[config.mk]
export PLATFORM = asap7
export DESIGN_NAME = dma_burst_sched
export DESIGN_NICKNAME = d
export VERILOG_FILES = /design/src/rtl/dma_burst_sched.sv
export SDC_FILE = /design/constraint.sdc
export NUM_CORES = 1
export LEC_CHECK = 0
export BUFFER_PORTS_ARGS = -buffer_cell BUFx2_ASAP7_75t_R
export CELL_PAD_IN_SITES_DETAIL_PLACEMENT = 0
export CELL_PAD_IN_SITES_GLOBAL_PLACEMENT = 1
export CORE_ASPECT_RATIO = 1.25
export CORE_MARGIN = 1
export CORE_UTILIZATION = 50
export CORNER = TC
export DETAILED_ROUTE_END_ITERATION = 6
export GPL_ROUTABILITY_DRIVEN = 0
export GPL_TIMING_DRIVEN = 0
export PLACE_DENSITY = 0.95
export SLEW_MARGIN = 20
export SYNTH_ARGS = -nofsm -noshare
export SYNTH_HDL_FRONTEND = slang
export SYNTH_SLANG_ARGS = --single-unit
[constraint.sdc]
# times in ps, capacitances in fF
create_clock -name clk -period 715 [get_ports clk]
set_clock_uncertainty 5 [all_clocks]
set_input_delay 71.5 -clock clk [delete_from_list [all_inputs] [get_ports clk]]
set_output_delay 71.5 -clock clk [all_outputs]
set_load 1 [all_outputs]
[src/rtl/dma_burst_sched.sv]
// dma_burst_sched: round-robin scheduler that hands one shared DMA engine to
// NCH requesting channels. A go rise queues a burst, and the FSM walks the
// granted channel through ARB -> REQ (dma_req/dma_ack handshake with timeout)
// -> XFER (one word per cycle) -> DONE. All outputs are registered.
module dma_burst_sched #(
   parameter int NCH     = 4,
   parameter int LEN_W   = 9,
   parameter int MAX_LEN = 256,
   parameter int ACK_TO  = 16
) (
   input  logic                   clk,
   input  logic                   reset_n,
   input  logic [NCH-1:0]         go,
   input  logic [NCH*LEN_W-1:0]   len_i,
   output logic                   dma_req,
   input  logic                   dma_ack,
   output logic                   data_transfer,
   output logic [$clog2(NCH)-1:0] ch_sel,
   output logic [NCH-1:0]         done,
   output logic [NCH-1:0]         err,
   output logic                   busy
);

   localparam int CW   = $clog2(NCH);
   localparam int TO_W = $clog2(ACK_TO);

   typedef enum logic [2:0] {
      IDLE = 3'd0,
      ARB  = 3'd1,
      REQ  = 3'd2,
      XFER = 3'd3,
      DONE = 3'd4
   } state_t;

   state_t               state_r, state_nxt_s;
   logic [NCH-1:0]       go_q_r;
   logic [NCH-1:0]       pend_r, pend_nxt_s;
   logic [LEN_W-1:0]     len_r [NCH];
   logic [LEN_W-1:0]     cnt_r;
   logic [TO_W-1:0]      to_r;
   logic [CW-1:0]        ptr_r;
   logic [CW-1:0]        ch_sel_r;
   logic [NCH-1:0]       err_pend_r;

   logic [NCH-1:0]       rise_s, active_s, rej_s, acc_s;
   logic [CW-1:0]        grant_s, idx_s;
   logic                 grant_ok_s;
   logic                 timeout_s, last_s;
   logic [NCH-1:0]       done_set_s, err_evt_s;

   // One-hot decode of a channel index.
   function automatic logic [NCH-1:0] onehot(input logic [CW-1:0] idx);
      onehot = NCH'(1'b1) << idx;
   endfunction

   // Saturate an over-long request to the largest burst the engine allows.
   function automatic logic [LEN_W-1:0] clamp_len(input logic [LEN_W-1:0] l);
      if (l > LEN_W'(MAX_LEN)) begin
         clamp_len = LEN_W'(MAX_LEN);
      end else begin
         clamp_len = l;
      end
   endfunction

   assign ch_sel = ch_sel_r;

   // Classify each go rise as accepted (queued) or rejected (zero length, or channel already busy).
   always_comb begin
      rise_s   = go & ~go_q_r;
      active_s = {NCH{1'b0}};
      rej_s    = {NCH{1'b0}};
      acc_s    = {NCH{1'b0}};
      for (int i = 0; i < NCH; i++) begin
         if ((state_r == REQ || state_r == XFER || state_r == DONE) && (ch_sel_r == CW'(i))) begin
            active_s[i] = 1'b1;
         end else begin
            active_s[i] = 1'b0;
         end
         if (rise_s[i]) begin
            if (len_i[i*LEN_W +: LEN_W] == LEN_W'(0)) begin
               rej_s[i] = 1'b1;
            end else if (pend_r[i] || active_s[i]) begin
               rej_s[i] = 1'b1;
            end else begin
               acc_s[i] = 1'b1;
            end
         end else begin
            acc_s[i] = 1'b0;
         end
      end
   end

   // Round-robin pick: first pending channel after ptr; scanning downward lets the nearest win.
   always_comb begin
      grant_s    = ptr_r;
      grant_ok_s = 1'b0;
      idx_s      = ptr_r;
      for (int k = NCH; k >= 1; k--) begin
         idx_s = CW'((int'(ptr_r) + k) % NCH);
         if (pend_r[idx_s]) begin
            grant_s    = idx_s;
            grant_ok_s = 1'b1;
         end else begin
         end
      end
   end

   // Event decode: handshake timeout, last word, completion/error pulses and pending update.
   always_comb begin
      if (state_r == REQ && !dma_ack && to_r == TO_W'(ACK_TO - 1)) begin
         timeout_s = 1'b1;
      end else begin
         timeout_s = 1'b0;
      end
      if (state_r == XFER && cnt_r == LEN_W'(0)) begin
         last_s = 1'b1;
      end else begin
         last_s = 1'b0;
      end
      done_set_s = last_s ? onehot(ch_sel_r) : NCH'(0);
      err_evt_s  = rej_s | err_pend_r | (timeout_s ? onehot(ch_sel_r) : NCH'(0));
      pend_nxt_s = (pend_r & ~((state_r == ARB && grant_ok_s) ? onehot(grant_s) : NCH'(0))) | acc_s;
   end

   // Next-state logic of the burst sequencer.
   always_comb begin
      state_nxt_s = state_r;
      case (state_r)
         IDLE: begin
            if (|pend_r) state_nxt_s = ARB;
            else         state_nxt_s = IDLE;
         end
         ARB: begin
            if (grant_ok_s) state_nxt_s = REQ;
            else            state_nxt_s = IDLE;
         end
         REQ: begin
            if (dma_ack)        state_nxt_s = XFER;
            else if (timeout_s) state_nxt_s = IDLE;
            else                state_nxt_s = REQ;
         end
         XFER: begin
            if (last_s) state_nxt_s = DONE;
            else        state_nxt_s = XFER;
         end
         DONE:    state_nxt_s = IDLE;
         default: state_nxt_s = IDLE;
      endcase
   end

   // State, go history and request queue. go history resets high so a go already
   // asserted when reset releases is not mistaken for a fresh rise.
   always_ff @(posedge clk or negedge reset_n) begin
      if (!reset_n) begin
         state_r <= IDLE;
         go_q_r  <= {NCH{1'b1}};
         pend_r  <= {NCH{1'b0}};
         for (int i = 0; i < NCH; i++) len_r[i] <= LEN_W'(0);
      end else begin
         state_r <= state_nxt_s;
         go_q_r  <= go;
         pend_r  <= pend_nxt_s;
         for (int i = 0; i < NCH; i++) begin
            if (acc_s[i]) len_r[i] <= clamp_len(len_i[i*LEN_W +: LEN_W]);
            else          len_r[i] <= len_r[i];
         end
      end
   end

   // Word counter, ack timeout counter, grant latch and round-robin pointer.
   always_ff @(posedge clk or negedge reset_n) begin
      if (!reset_n) begin
         cnt_r    <= LEN_W'(0);
         to_r     <= TO_W'(0);
         ch_sel_r <= CW'(0);
         ptr_r    <= CW'(0);
      end else begin
         if (state_r == ARB && grant_ok_s) begin
            cnt_r    <= len_r[grant_s] - LEN_W'(1);
            ch_sel_r <= grant_s;
         end else if (state_r == XFER && cnt_r != LEN_W'(0)) begin
            cnt_r <= cnt_r - LEN_W'(1);
         end else begin
            cnt_r <= cnt_r;
         end
         if (state_r == REQ) to_r <= to_r + TO_W'(1);
         else                to_r <= TO_W'(0);
         if (state_r == DONE || timeout_s) ptr_r <= ch_sel_r;
         else                              ptr_r <= ptr_r;
      end
   end

   // Registered outputs. An error that would coincide with done on the same
   // channel is held back one cycle so the two pulses never overlap.
   always_ff @(posedge clk or negedge reset_n) begin
      if (!reset_n) begin
         dma_req       <= 1'b0;
         data_transfer <= 1'b0;
         busy          <= 1'b0;
         done          <= {NCH{1'b0}};
         err           <= {NCH{1'b0}};
         err_pend_r    <= {NCH{1'b0}};
      end else begin
         dma_req       <= (state_nxt_s == REQ);
         data_transfer <= (state_nxt_s == XFER);
         busy          <= (state_nxt_s != IDLE);
         done          <= done_set_s;
         err           <= err_evt_s & ~done_set_s;
         err_pend_r    <= err_evt_s & done_set_s;
      end
   end

endmodule

# Yosys cells after proc, flatten, opt, wreduce, memory -nomap -nowiden
# Index checks and enable logic that the tools add are counted.
# word_totals
wordCells	149
in_bits	43
register_bits	79
output_inout_bits	13
# classes
add_sub_neg	7
n_lt_le_gt_ge	9
muxes	65
bitwise	11
n_eq_ne	10
n_reduce_logical	28
n_shift	2
# op_table
operator	count
$mux W9	8
$logic_not A9 Y1	5
$mux W1	39
$gt A9 B9 Y1 const B	4
$bmux W9 S2	1
$sub A9 B1 Y9 const B	2
$and A4 B4 Y4	4
$mux W4	4
$mux W2	7
$eq A3 B2 Y1 const B	4
$lt A2 B3 Y1 const B	4
$not A4 Y4	3
$or A4 B4 Y4	3
$pmux W3 S4	1
$logic_and A1 B1 Y1	9
$reduce_bool A9 Y1	1
$bmux W1 S2	4
$shl A1 B2 Y4 const A	2
$logic_or A1 B1 Y1	7
$add A2 B1 Y2 const B	2
$add A2 B2 Y2 const B	2
$add A4 B1 Y4 const B	1
$eq A2 B2 Y1 const B	2
$eq A4 B4 Y1 const B	1
other kinds (12)	12

# Longest topological paths before layout
# Gate-level depths: netlist of the first run.
# depth
word_depth	13
depth_mapped	11
depth_no_buf	10

# Worst setup path before layout of the first run
# Ideal clock, no wire load.
# synth_timing
path_kind	reg-to-reg
start	register pend_r[0]
end	register cnt_r[8]
synth_period_minus_slack_ps	408.6
path_stages_with_launch	12
path_slack_ps	306.4
setup_time_ps	18.5
n_path_buf	1
t_arrival_ps	385.1
required_ps	691.5
cell_sequence	DFFASRHQNx1 AND4x2 NOR2x1 AND3x2 BUFx6f AND2x2 AO222x2 AND4x2 AND5x2 AND4x1 OA21x2 OR4x2
# synth_between
elab_chain_len	12
elab_cells_between_ends	24
classes_between	add/sub (1); mux (20); bitwise (1); reduce/logical (2)
# synth_rtl
item	line	text
from (decl)	37	logic [NCH-1:0] pend_r, pend_nxt_s;
from (signal assigned)	157	pend_r <= {NCH{1'b0}};
from (signal assigned)	162	pend_r <= pend_nxt_s;
$bmux W1 S2	100	if (pend_r[idx_s]) begin
$mux W1 (implied by the code)	100	
$mux W2 (4 in a row)	100	
$not A2 Y3 (implied by the code)	179	cnt_r <= len_r[grant_s] - LEN_W'(1);
$bmux W9 S2	179	
$mux W9 (implied by the code) (2 in a row)	179	
$sub A9 B1 Y9	179	
$mux W9	178	if (state_r == ARB && grant_ok_s) begin
to (signal assigned)	179	
to (signal assigned)	182	cnt_r <= cnt_r - LEN_W'(1);
to (signal assigned)	184	cnt_r <= cnt_r;
to (decl)	39	logic [LEN_W-1:0] cnt_r;
# Parallel ways exist; a longest one is shown, timed or not. The select of a mux whose other input is x is not followed.
# A chain may end at the register's enable or synchronous reset.

# Worst setup path in the final report of the first run
# Same ends and word-level chain as after synthesis.

==> metrics.cfg, run 1 <==
[worst_setup_path]
required_ps=757
path_delay_family=simple AND/OR/NAND/NOR gates
crit_buf_inv=1
r2r_cells=11
crit_slowest_cell=DFFASRHQNx1
critPathArrivalTime_ps=485
cp.depth=11
cp_max_fo=10
cpMostUsedCell=AND4x2
path_cells=AND4x2 > NOR2x1 > AND3x2 > BUFx6f > AND2x2 > AO222x2 > AND4x2 > AND5x2 > AND4x1 > OA21x2 > OR4x2
critPathCaptureType=flop
crit_type=flop to flop
max_stage_delay_ps=81
start_kind=flop

[power]
power_mw=0.592
ir_drop_uv=2370
p_leak_nw=51.0
powerDensity_nw_per_um2=7710

[grt]
grt_first_pass_wirelength_um=1990
grt_max_degree=32
gr-usage-all-layers_pct=8.67
overflow=0
grt_pass1_vias=4372

[yosys]
synth.area.top_cells=DFFASRHQNx1 (47%), AND2x2 (6.8%), OAI21x1 (6.4%)
seq_area_frac_synth_pct=46.6
synthTopCellsByCount=DFFASRHQNx1 (79), INVx1 (71), AND2x2 (50)
syn-instance-count=452
syn-mean-instance-area_um2=0.142
async_reset_ff_share_pct=100
synth_cell_types=42
synth.top_cell.area_share_pct=46.6
synthFlopType=DFFASRHQNx1
synth_most_common_cell=DFFASRHQNx1
synthesis.area_um2=64.3
synth_area_leader_cell=DFFASRHQNx1
synth-seq-cells=79
yosys_warnings=1

[clocking]
clk_pin_slew_ps=27
clockBufferDepth=2
cts_setup_buffers=0
clk_latency_ps=64
cts-buffers-inserted=9
cts.repair.resized=0
cts_tree=done
root_buffer=BUFx4
numClockSinks=79
htree_levels=3

[final_layout]
final_area_um2=76.7
multi_input_area_um2=29.5
area.growth.synth_to_final_pct=19.4
fin_nets=641
fillers=711
antenna_cells=0
seq_area_um2=29.9
final_cells=695
drive_gt1_share_pct=30.5

[place]
portBuffers=51
place_ws_ps=282
dp_hpwl_um=999
dp.cells=675
dpl-instance-area_um2=74.7

[min_path]
hold_class=primary input to async pin

[sta]
period_share_pct=62.0
max_freq_ghz=2.26
maxSlewHeadroom_pct=67.0
final-hold-violation-count=0
rsz0062_at_grt=false
fin_setup_tns_ps=0
worst_slack_ps=272
worst_pin_slew_ps=106
drv_slew=0
fin_crit_ps=443
setup_viol=0

[status]
status=completed

[die]
io-pin-count=56
fp.dieH_um=14.7
rows=46
core_um2=125
die_w_um=12.1
start_util_pct=51.2
fp.dieArea_um2=178

[route]
drc=0
antenna_left=0
wire_per_inst_um=1.77
drt_iter0_drc=82
wl_um=1230
first_pass_iters=4
vias_per_cell=6.43
num_vias=4466

[flow_run]
drv_cap=0

## worst reg2reg max path: stages, from the launching register on
cell	delay, ps
DFFASRHQNx1	81
AND4x2	35
NOR2x1	14
AND3x2	35
BUFx6f	25
AND2x2	29
AO222x2	28
AND4x2	48
AND5x2	54
AND4x1	36
OA21x2	21
OR4x2	16
## layout by cell type (no fill, tap or decap), types with 5 or more instances in the layout
master / synthesis / routed
OAI21x1: 35 / 35
TIEHIx1: 1 / 79
AOI221x1: 5 / 5
BUFx4: 0 / 9
BUFx2: 12 / 67
NAND2x1: 25 / 25
AO21x1: 20 / 20
AND2x2: 50 / 50
OA211x2: 8 / 8
AND3x1: 13 / 13
AOI21x1: 8 / 8
NOR2x1: 13 / 13
AO221x1: 13 / 13
OA21x2: 8 / 8
DFFASRHQNx1: 79 / 79
OR3x1: 41 / 41
OR4x1: 5 / 5
INVx1: 71 / 71
## flip-flops by register name (all words and copies together) (netlist names)
register	flops
len_r	36
pend_r	4
err	4
ch_sel	2
dma_req	1
go_q_r	4
to_r	4
data_transfer	1
state_r	3
ptr_r	2
err_pend_r	4
cnt_r	9
done	4
busy	1
## final cells by class
class | count | area share (%)
timing repair buffer | 57 | 6.08
tap | 92 | 3.50
clock buffer | 12 | 1.79
tie | 79 | 4.50
inverter | 75 | 4.37
clock inverter | 4 | 0.437
sequential | 79 | 39.0
buffer | 16 | 1.86
multi-input combinational | 281 | 38.4
## timing repair
item,CTS,global route
endpoints found under the hold margin,2,2
hold buffers,2,2
endpoints found under the setup margin,0,0
## per-stage QoR
step	hold WS, ps	util [%]
6_report	6.47	61.2
4_1_cts	0.925	61.1
5_1_grt	5.86	61.2
3_5_place_dp	51.3	59.6
2_1_floorplan	39.8	-
3_3_place_gp	50.8	59.1
## per-layer routing
metal | wire, µm | track usage, %
M2 | 415 | 17.3
M3 | 677 | 19.5
M4 | 91 | 2.36
M5 | 45 | 2.74
M6 | 0 | 0
M7 | 0 | 0
## final timing paths
kind	end	start	slack, ps
setup / recovery	cnt_r[8]	pend_r[0]	272
hold / removal	len_r[11]	reset_n	6
setup reg to reg	cnt_r[8]	pend_r[0]	272
hold reg to reg	len_r[18]	len_r[18]	50
max in group asynchronous	go_q_r[2]	reset_n	581
min in group clk	go_q_r[0]	go[0]	17
## cell families after synthesis
| kind of cell | Yosys count | synth area share [%] |
|---|---|---|
| xor gates and xnor gates | 4 | 0.998 |
| AOI/OAI and AO/OA | 107 | 20.5 |
| DFF | 79 | 46.6 |
| other | 1 | 0.0681 |
| and+or+nand+nor | 170 | 24.4 |
| buffers and inverters | 91 | 7.44 |
## where the power goes
| group | internal [mW] | switching, mW |
|---|---|---|
| logic | 0.141 | 0.144 |
| clock network | 0.0370 | 0.0464 |
| registers | 0.180 | 0.0426 |
| total | 0.358 | 0.233 |
Note: power is estimated with default switching activity, not from simulation.
==> run 2: changes to the inputs <==
--- a/config.mk
+++ b/config.mk
@@ -5,17 +5,18 @@
 export SDC_FILE = /design/constraint.sdc
 export NUM_CORES = 1
 export LEC_CHECK = 0
+export ABC_AREA = 1
 export BUFFER_PORTS_ARGS = -buffer_cell BUFx2_ASAP7_75t_R
 export CELL_PAD_IN_SITES_DETAIL_PLACEMENT = 0
 export CELL_PAD_IN_SITES_GLOBAL_PLACEMENT = 1
 export CORE_ASPECT_RATIO = 1.25
 export CORE_MARGIN = 1
-export CORE_UTILIZATION = 50
+export CORE_UTILIZATION = 43
 export CORNER = TC
 export DETAILED_ROUTE_END_ITERATION = 6
 export GPL_ROUTABILITY_DRIVEN = 0
 export GPL_TIMING_DRIVEN = 0
-export PLACE_DENSITY = 0.95
+export PLACE_DENSITY = 0.88
 export SLEW_MARGIN = 20
 export SYNTH_ARGS = -nofsm -noshare
 export SYNTH_HDL_FRONTEND = slang
==> constraint.sdc (replaced) <==
# times in ps, capacitances in fF
create_clock -name clk -period 394 [get_ports clk]
set_clock_uncertainty 5 [all_clocks]
set_input_delay 39.4 -clock clk [delete_from_list [all_inputs] [get_ports clk]]
set_output_delay 39.4 -clock clk [all_outputs]
set_load 1 [all_outputs]
==> metrics.cfg, run 2 <==
[die]
fp.dieArea_um2=203  ; +14%
die_w_um=13.0  ; +6.7%
start_util_pct=43.8  ; -7.4 points
rows=50  ; +8.7%
fp.dieH_um=15.7  ; +6.9%
core_um2=147  ; +17%
io-pin-count=56  ; unchanged

[power]
p_seq_share_pct=31.3  ; -6.4 points
powerDensity_nw_per_um2=14300  ; +86%
p_leak_nw=56.9  ; +12%
clkPwrFrac_pct=13.7  ; -0.4 points
netSwitchingPower_mw=0.500  ; +110%
power_frac_comb_pct=55.0  ; +6.8 points
ir_drop_uv=4860  ; +110%
sw_frac_of_total_pct=42.4  ; +3.0 points
p_int_mw=0.679  ; +90%

[route]
drc=0  ; unchanged
drt_iter0_drc=97  ; +18%
m4_wirelength_um=106  ; +16%
antenna_left=0  ; unchanged
wire_per_inst_um=1.70  ; -3.7%
wl_um=1320  ; +7.6%
num_vias=4572  ; +2.4%
wl_m3_um=716  ; +5.8%
vias_per_cell=5.89  ; -8.3%
first_pass_iters=4  ; unchanged
drt-m2-wl_um=460  ; +11%

[worst_setup_path]
endpoint=cnt_r[7]
worstReg2RegStart=ptr_r[0]
path_delay_family=simple AND/OR/NAND/NOR gates
critPathArrivalTime_ps=475  ; -11 ps
cp_max_fo=6  ; -4
crit_slowest_cell=DFFASRHQNx1
crit_buf_inv=4  ; +3
cp.depth=17  ; +6
critPathCaptureType=flop
crit_start=ptr_r[0]
max_stage_delay_ps=63  ; -18 ps
r2r_slack_ps=-39  ; -311 ps
required_ps=436  ; -321 ps
crit_type=flop to flop
r2r_cells=17  ; +6
r2r-end=cnt_r[7]
path_cells=BUFx12 > BUFx4f > AOI21x1 > AND2x2 > NOR2x1 > AOI21x1 > XOR2x2 > BUFx6f > NAND2x1 > AOI21x1 > OAI21x1 > NAND2x2 > NOR2x2 > NAND2x2 > INVx2 > AOI21x1 > NAND2x2
cpMostUsedCell=AOI21x1
start_kind=flop

[yosys]
seq_area_frac_synth_pct=46.4  ; -0.18 points
syn-instance-count=470  ; +4.0%
synth.area.top_cells=DFFASRHQNx1 (46%), INVx1 (6.6%), NOR2x1 (6.2%)
yosys_warnings=1  ; unchanged
synth_area_leader_cell=DFFASRHQNx1
synthFlopType=DFFASRHQNx1
synth.top_cell.area_share_pct=46.4  ; -0.18 points
synthesis.area_um2=64.5  ; +0.38%
synth_simple_gate_area_share_pct=21.6  ; -2.7 points
synthTopCellsByCount=INVx1 (98), DFFASRHQNx1 (79), NOR2x1 (46)
synth_comb_area_leader=simple AND/OR/NAND/NOR gates
syn-mean-instance-area_um2=0.137  ; -3.5%
synth_compound_area_share_pct=21.3  ; +0.76 points
async_reset_ff_share_pct=100  ; unchanged
synth-seq-cells=79  ; unchanged
synth_xor_area_share_pct=1.56  ; +0.56 points
synth_most_common_cell=INVx1
synth_cell_types=32  ; -24%
synthAdderAreaFrac_pct=0  ; unchanged

[sta]
max_freq_ghz=2.31  ; +2.4%
fin_setup_tns_ps=-275  ; -275 ps
worst_slack_ps=-38.7  ; -311 ps
drv_slew=0  ; unchanged
maxSlewHeadroom_pct=74.5  ; +7.6 points
final-hold-violation-count=0  ; unchanged
setup_viol=9  ; +9
rsz0062_at_grt=true
fin_crit_ps=433  ; -10.4 ps
period_share_pct=110  ; +48 points
worst_pin_slew_ps=81.5  ; -24.2 ps

[final_layout]
mostFrequentLayoutCell=BUFx2
antenna_cells=0  ; unchanged
top_regs=len_r: 36 flops, cnt_r: 9 flops
regMostFlops=len_r
fillers=782  ; +10%
final_cell_mix=BUFx2 (98), INVx1 (97), DFFASRHQNx1 (79), TIEHIx1 (79), NOR2x1 (43)
final_area_um2=82.2  ; +7.1%
fin_nets=714  ; +11%
drive_gt1_share_pct=30.9  ; +0.40 points
largest_reg_flops=36  ; unchanged
final_cells=776  ; +12%
area.growth.synth_to_final_pct=27.4

[clocking]
cts-buffers-inserted=9  ; unchanged
root_buffer=BUFx4
numClockSinks=79  ; unchanged
clk_pin_slew_ps=25  ; about the same
clockBufferDepth=2  ; unchanged
htree_levels=3  ; unchanged
cts_tree=done
clk_latency_ps=65  ; about the same

[min_path]
hold_class=primary input to flop

[grt]
grt_pass1_vias=4520  ; +3.4%
overflow=0  ; unchanged
gr-usage-all-layers_pct=8.11  ; -0.56 points
grt_first_pass_wirelength_um=2110  ; +6.0%
grt_max_degree=35  ; +9.4%

[place]
dp_hpwl_um=1020  ; +1.7%
portBuffers=55  ; +7.8%
dp.cells=705  ; +4.4%
place_ws_ps=-37.4  ; -320 ps
dpl-instance-area_um2=75.5  ; +1.0%

[flow_run]
drv_cap=0  ; unchanged

[status]
status=complete, but fails checks
violations=negative setup slack

==> run 2: what timing repair did <==
action	4_1_cts	5_1_grt
hold endpoints to repair	45	1
gates cloned	1	1
hold buffers	38	1
pin swaps	9	20
resized for setup	2	11
setup endpoints to repair	8	8
setup buffers	5	9
==> run 2: logic make-up after synthesis <==
kind of cell,after synthesis
AO/OA/AOI/OAI,120
XOR/XNOR,6
buffers and inverters,112
flip-flops,79
other,1
AND/OR/NAND/NOR,152
==> run 2: worst min path at each step <==
stage | startpoint | end | slack, ps | cells after the start
global placement | go[0] | go_q_r[0] | 41 | 1
floorplan | reset_n | go_q_r[0] | 8 | 0
global route | len_i[15] | len_r[24] | 0.5 | 3
detailed placement | reset_n | done[0] | 39 | 1
finish | len_i[16] | len_r[25] | 4 | 3
CTS | go[2] | go_q_r[2] | 2 | 3
==> run 2: stage by stage <==
stage          utilization, %  hold slack (ps)  power (mW)
2_1_floorplan               -             7.73       0.879
3_3_place_gp             50.8             41.1       0.958
3_5_place_dp             51.3             39.4       0.968
4_1_cts                  54.8             2.46        1.15
5_1_grt                  55.8            0.519        1.23
6_report                 55.8             3.52        1.18
==> run 2: power by group through the flow <==
stage,clock (mW),sequential [mW],combinational [mW]
2_1_floorplan,0,0.366,0.513
3_5_place_dp,0,0.374,0.594
5_1_grt,0.170,0.374,0.681
4_1_cts,0.163,0.367,0.621
3_3_place_gp,0,0.373,0.585
6_report,0.162,0.370,0.648
==> run 2: layer usage <==
layer | track usage [%] | share of wire [%] | vias up
M7 | 0 | 0 | -
M6 | 0 | 0 | 0
M5 | 2.28 | 3.0 | 0
M4 | 2.10 | 8.0 | 40
M3 | 17.7 | 54 | 188
M2 | 17.1 | 35 | 2523
M1 | - | - | 1821
==> run 2: area by class of cell <==
| cell class | instances | area [µm²] | share of cell area (%) |
|---|---|---|---|
| clock inverter | 3 | 0.277 | 0.337 |
| tie | 79 | 3.46 | 4.20 |
| sequential | 79 | 29.9 | 36.4 |
| inverter | 101 | 4.53 | 5.52 |
| timing repair buffer | 111 | 9.05 | 11.0 |
| tap | 100 | 2.92 | 3.55 |
| clock buffer | 13 | 1.57 | 1.92 |
| multi-input combinational | 279 | 29.1 | 35.4 |
| buffer | 11 | 1.34 | 1.63 |
==> run 2: worst reg2reg max path, stage delays in order, from the launching register on <==
cell	delay [ps]
DFFASRHQNx1	63
BUFx12	33
BUFx4f	22
AOI21x1	11
AND2x2	23
NOR2x1	15
AOI21x1	27
XOR2x2	42
BUFx6f	26
NAND2x1	14
AOI21x1	13
OAI21x1	25
NAND2x2	17
NOR2x2	25
NAND2x2	18
INVx2	9
AOI21x1	13
NAND2x2	16
==> run 3: changes to the inputs <==
--- a/config.mk
+++ b/config.mk
@@ -6,7 +6,7 @@
 export NUM_CORES = 1
 export LEC_CHECK = 0
 export ABC_AREA = 1
-export BUFFER_PORTS_ARGS = -buffer_cell BUFx2_ASAP7_75t_R
+export BUFFER_PORTS_ARGS = -buffer_cell BUFx4_ASAP7_75t_R
 export CELL_PAD_IN_SITES_DETAIL_PLACEMENT = 0
 export CELL_PAD_IN_SITES_GLOBAL_PLACEMENT = 1
 export CORE_ASPECT_RATIO = 1.25
@@ -16,7 +16,7 @@
 export DETAILED_ROUTE_END_ITERATION = 6
 export GPL_ROUTABILITY_DRIVEN = 0
 export GPL_TIMING_DRIVEN = 0
-export PLACE_DENSITY = 0.88
+export PLACE_DENSITY_LB_ADDON = 0.1
 export SLEW_MARGIN = 20
 export SYNTH_ARGS = -nofsm -noshare
 export SYNTH_HDL_FRONTEND = slang
==> metrics.cfg, run 3 (same netlist as run 2, synthesis figures left out) <==
[grt]
gr-usage-all-layers_pct=8.29  ; +0.18 points
grt_max_degree=80  ; +130%
grt_first_pass_wirelength_um=2120  ; +0.38%
grt_pass1_vias=4449  ; -1.6%
overflow=0  ; unchanged

[final_layout]
mostFrequentLayoutCell=INVx1
fin_nets=717  ; +0.42%
area.growth.synth_to_final_pct=29.9
largest_reg_flops=36  ; unchanged
final_cell_mix=INVx1 (97), DFFASRHQNx1 (79), TIEHIx1 (79)
final_area_um2=83.8  ; +2.0%
regMostFlops=len_r
post-route-util_pct=56.9  ; +1.1 points
fillers=836  ; +6.9%
final_cells=779  ; +0.39%
top_regs=len_r: 36 flops, cnt_r: 9 flops
drive_gt1_share_pct=31.4  ; +0.45 points
antenna_cells=0  ; unchanged

[sta]
fin_hold_ws_ps=9.91  ; +6.39 ps
worst_pin_slew_ps=102  ; +20.5 ps
setup_viol=8  ; -1
fin_crit_ps=430  ; -2.94 ps
period_share_pct=109  ; -0.75 points
fin_setup_tns_ps=-257  ; +18.9 ps
maxSlewHeadroom_pct=68.1  ; -6.4 points
rsz0062_at_grt=true
drv_slew=0  ; unchanged
worst_slack_ps=-35.8  ; +2.94 ps
final-hold-violation-count=0  ; unchanged
max_freq_ghz=2.33  ; +0.68%

[place]
dp_hpwl_um=1010  ; -0.51%
dp.cells=703  ; -0.28%
place_ws_ps=-36.2  ; +1.25 ps
portBuffers=55  ; unchanged
dpl-instance-area_um2=76.4  ; +1.3%

[clocking]
cts_tree=done
clk_latency_ps=64  ; about the same
htree_levels=3  ; unchanged
root_buffer=BUFx4
cts-buffers-inserted=9  ; unchanged
numClockSinks=79  ; unchanged
clockBufferDepth=2  ; unchanged
clk_pin_slew_ps=27  ; +2 ps

[power]
netSwitchingPower_mw=0.511  ; +2.2%
clkPwrFrac_pct=12.3  ; -1.4 points
ir_drop_uv=4650  ; -4.4%
p_int_mw=0.690  ; +1.6%
p_leak_nw=59.8  ; +5.1%
p_seq_share_pct=30.6  ; -0.7 points
powerDensity_nw_per_um2=14300  ; -0.11%
sw_frac_of_total_pct=42.6  ; +0.14 points
power_mw=1.20  ; +1.9%
power_frac_comb_pct=57.1  ; +2.1 points

[route]
wl_m3_um=724  ; +1.1%
drc=0  ; unchanged
antenna_left=0  ; unchanged
m4_wirelength_um=75  ; -29%
drt-m2-wl_um=515  ; +12%
wire_per_inst_um=1.75  ; +2.8%
vias_per_cell=5.97  ; +1.3%
wl_um=1370  ; +3.2%
drt_iter0_drc=84  ; -13%
num_vias=4648  ; +1.7%
first_pass_iters=3  ; -1

[worst_setup_path]
crit_slowest_cell=DFFASRHQNx1
critPathArrivalTime_ps=469  ; -5 ps
required_ps=434  ; -2 ps
crit_type=flop to flop
path_delay_family=buffers and inverters
critPathCaptureType=flop
max_stage_delay_ps=69  ; +6 ps
path_cells=BUFx12 > XNOR2x1 > OAI21x1 > NAND2x1 > AOI21x1 > BUFx6f > XOR2x1 > BUFx6f > NAND2x2 > AOI21x1 > OAI21x1 > NAND2x2 > NOR2x2 > BUFx3 > NOR2x1 > AOI22x1
start_kind=flop
r2r_slack_ps=-36  ; +3 ps
cp_max_fo=6  ; unchanged
crit_buf_inv=4  ; unchanged

[die]
io-pin-count=56  ; unchanged
fp.dieH_um=15.7  ; unchanged
fp.dieArea_um2=203  ; unchanged
rows=50  ; unchanged
core_um2=147  ; unchanged
die_w_um=13.0  ; unchanged
start_util_pct=43.8  ; unchanged

[status]
status=complete, but fails checks
violations=negative setup slack

[flow_run]
drv_cap=0  ; unchanged

[min_path]
hold_class=primary input to flop

==> run 3: cell types whose count changed in the layout (fill, tap and decap cells not counted), sizes merged <==
cell,change
INV,+3
==> run 3: worst min-delay path, delay by kind of cell <==
family / cells / cell delay (ps)
AOI/OAI and AO/OA: 1 / 19
buffers and inverters: 2 / 39
==> run 3: metal layers <==
layer	GRT usage (%)	vias up	share of wire, %
M1	-	1827	-
M2	18.0	2606	38
M3	17.5	169	53
M4	2.06	46	5.5
M5	2.78	0	3.7
M6	0	0	0
M7	0	-	0
==> run 3: final timing paths <==
check / start / to / depth (start not counted)
setup / recovery: ptr_r[0] / cnt_r[3] / 16
hold / removal: len_i[2] / len_r[29] / 3
setup reg to reg: ptr_r[0] / cnt_r[3] / 16
hold reg to reg: len_r[17] / len_r[17] / 1
max in group asynchronous: reset_n / go_q_r[0] / 4
min in group asynchronous: reset_n / len_r[25] / 3
==> run 3: final cells by class <==
class	count	area (µm²)	share of cell area (%)
clock inverter	6	0.539	0.643
buffer	11	1.34	1.60
clock buffer	10	1.09	1.30
timing repair buffer	114	10.9	13.0
multi-input combinational	279	29.1	34.7
tap	100	2.92	3.48
inverter	101	4.56	5.44
tie	79	3.46	4.12
sequential	79	29.9	35.7
==> run 3: timing repair <==
action	in CTS	in global routing
hold buffers	35	3
pin swaps	12	10
endpoints found under the setup margin	8	8
resized for setup	2	12
gates cloned	1	2
setup buffers	7	11
endpoints found under the hold margin	31	38
==> run 3: power by group through the flow <==
stage          clock network (mW)  logic, mW  registers (mW)
2_1_floorplan                   0      0.513           0.366
3_3_place_gp                    0      0.599           0.373
3_5_place_dp                    0      0.603           0.374
4_1_cts                     0.150      0.637           0.368
5_1_grt                     0.157      0.720           0.372
6_report                    0.148      0.686           0.367
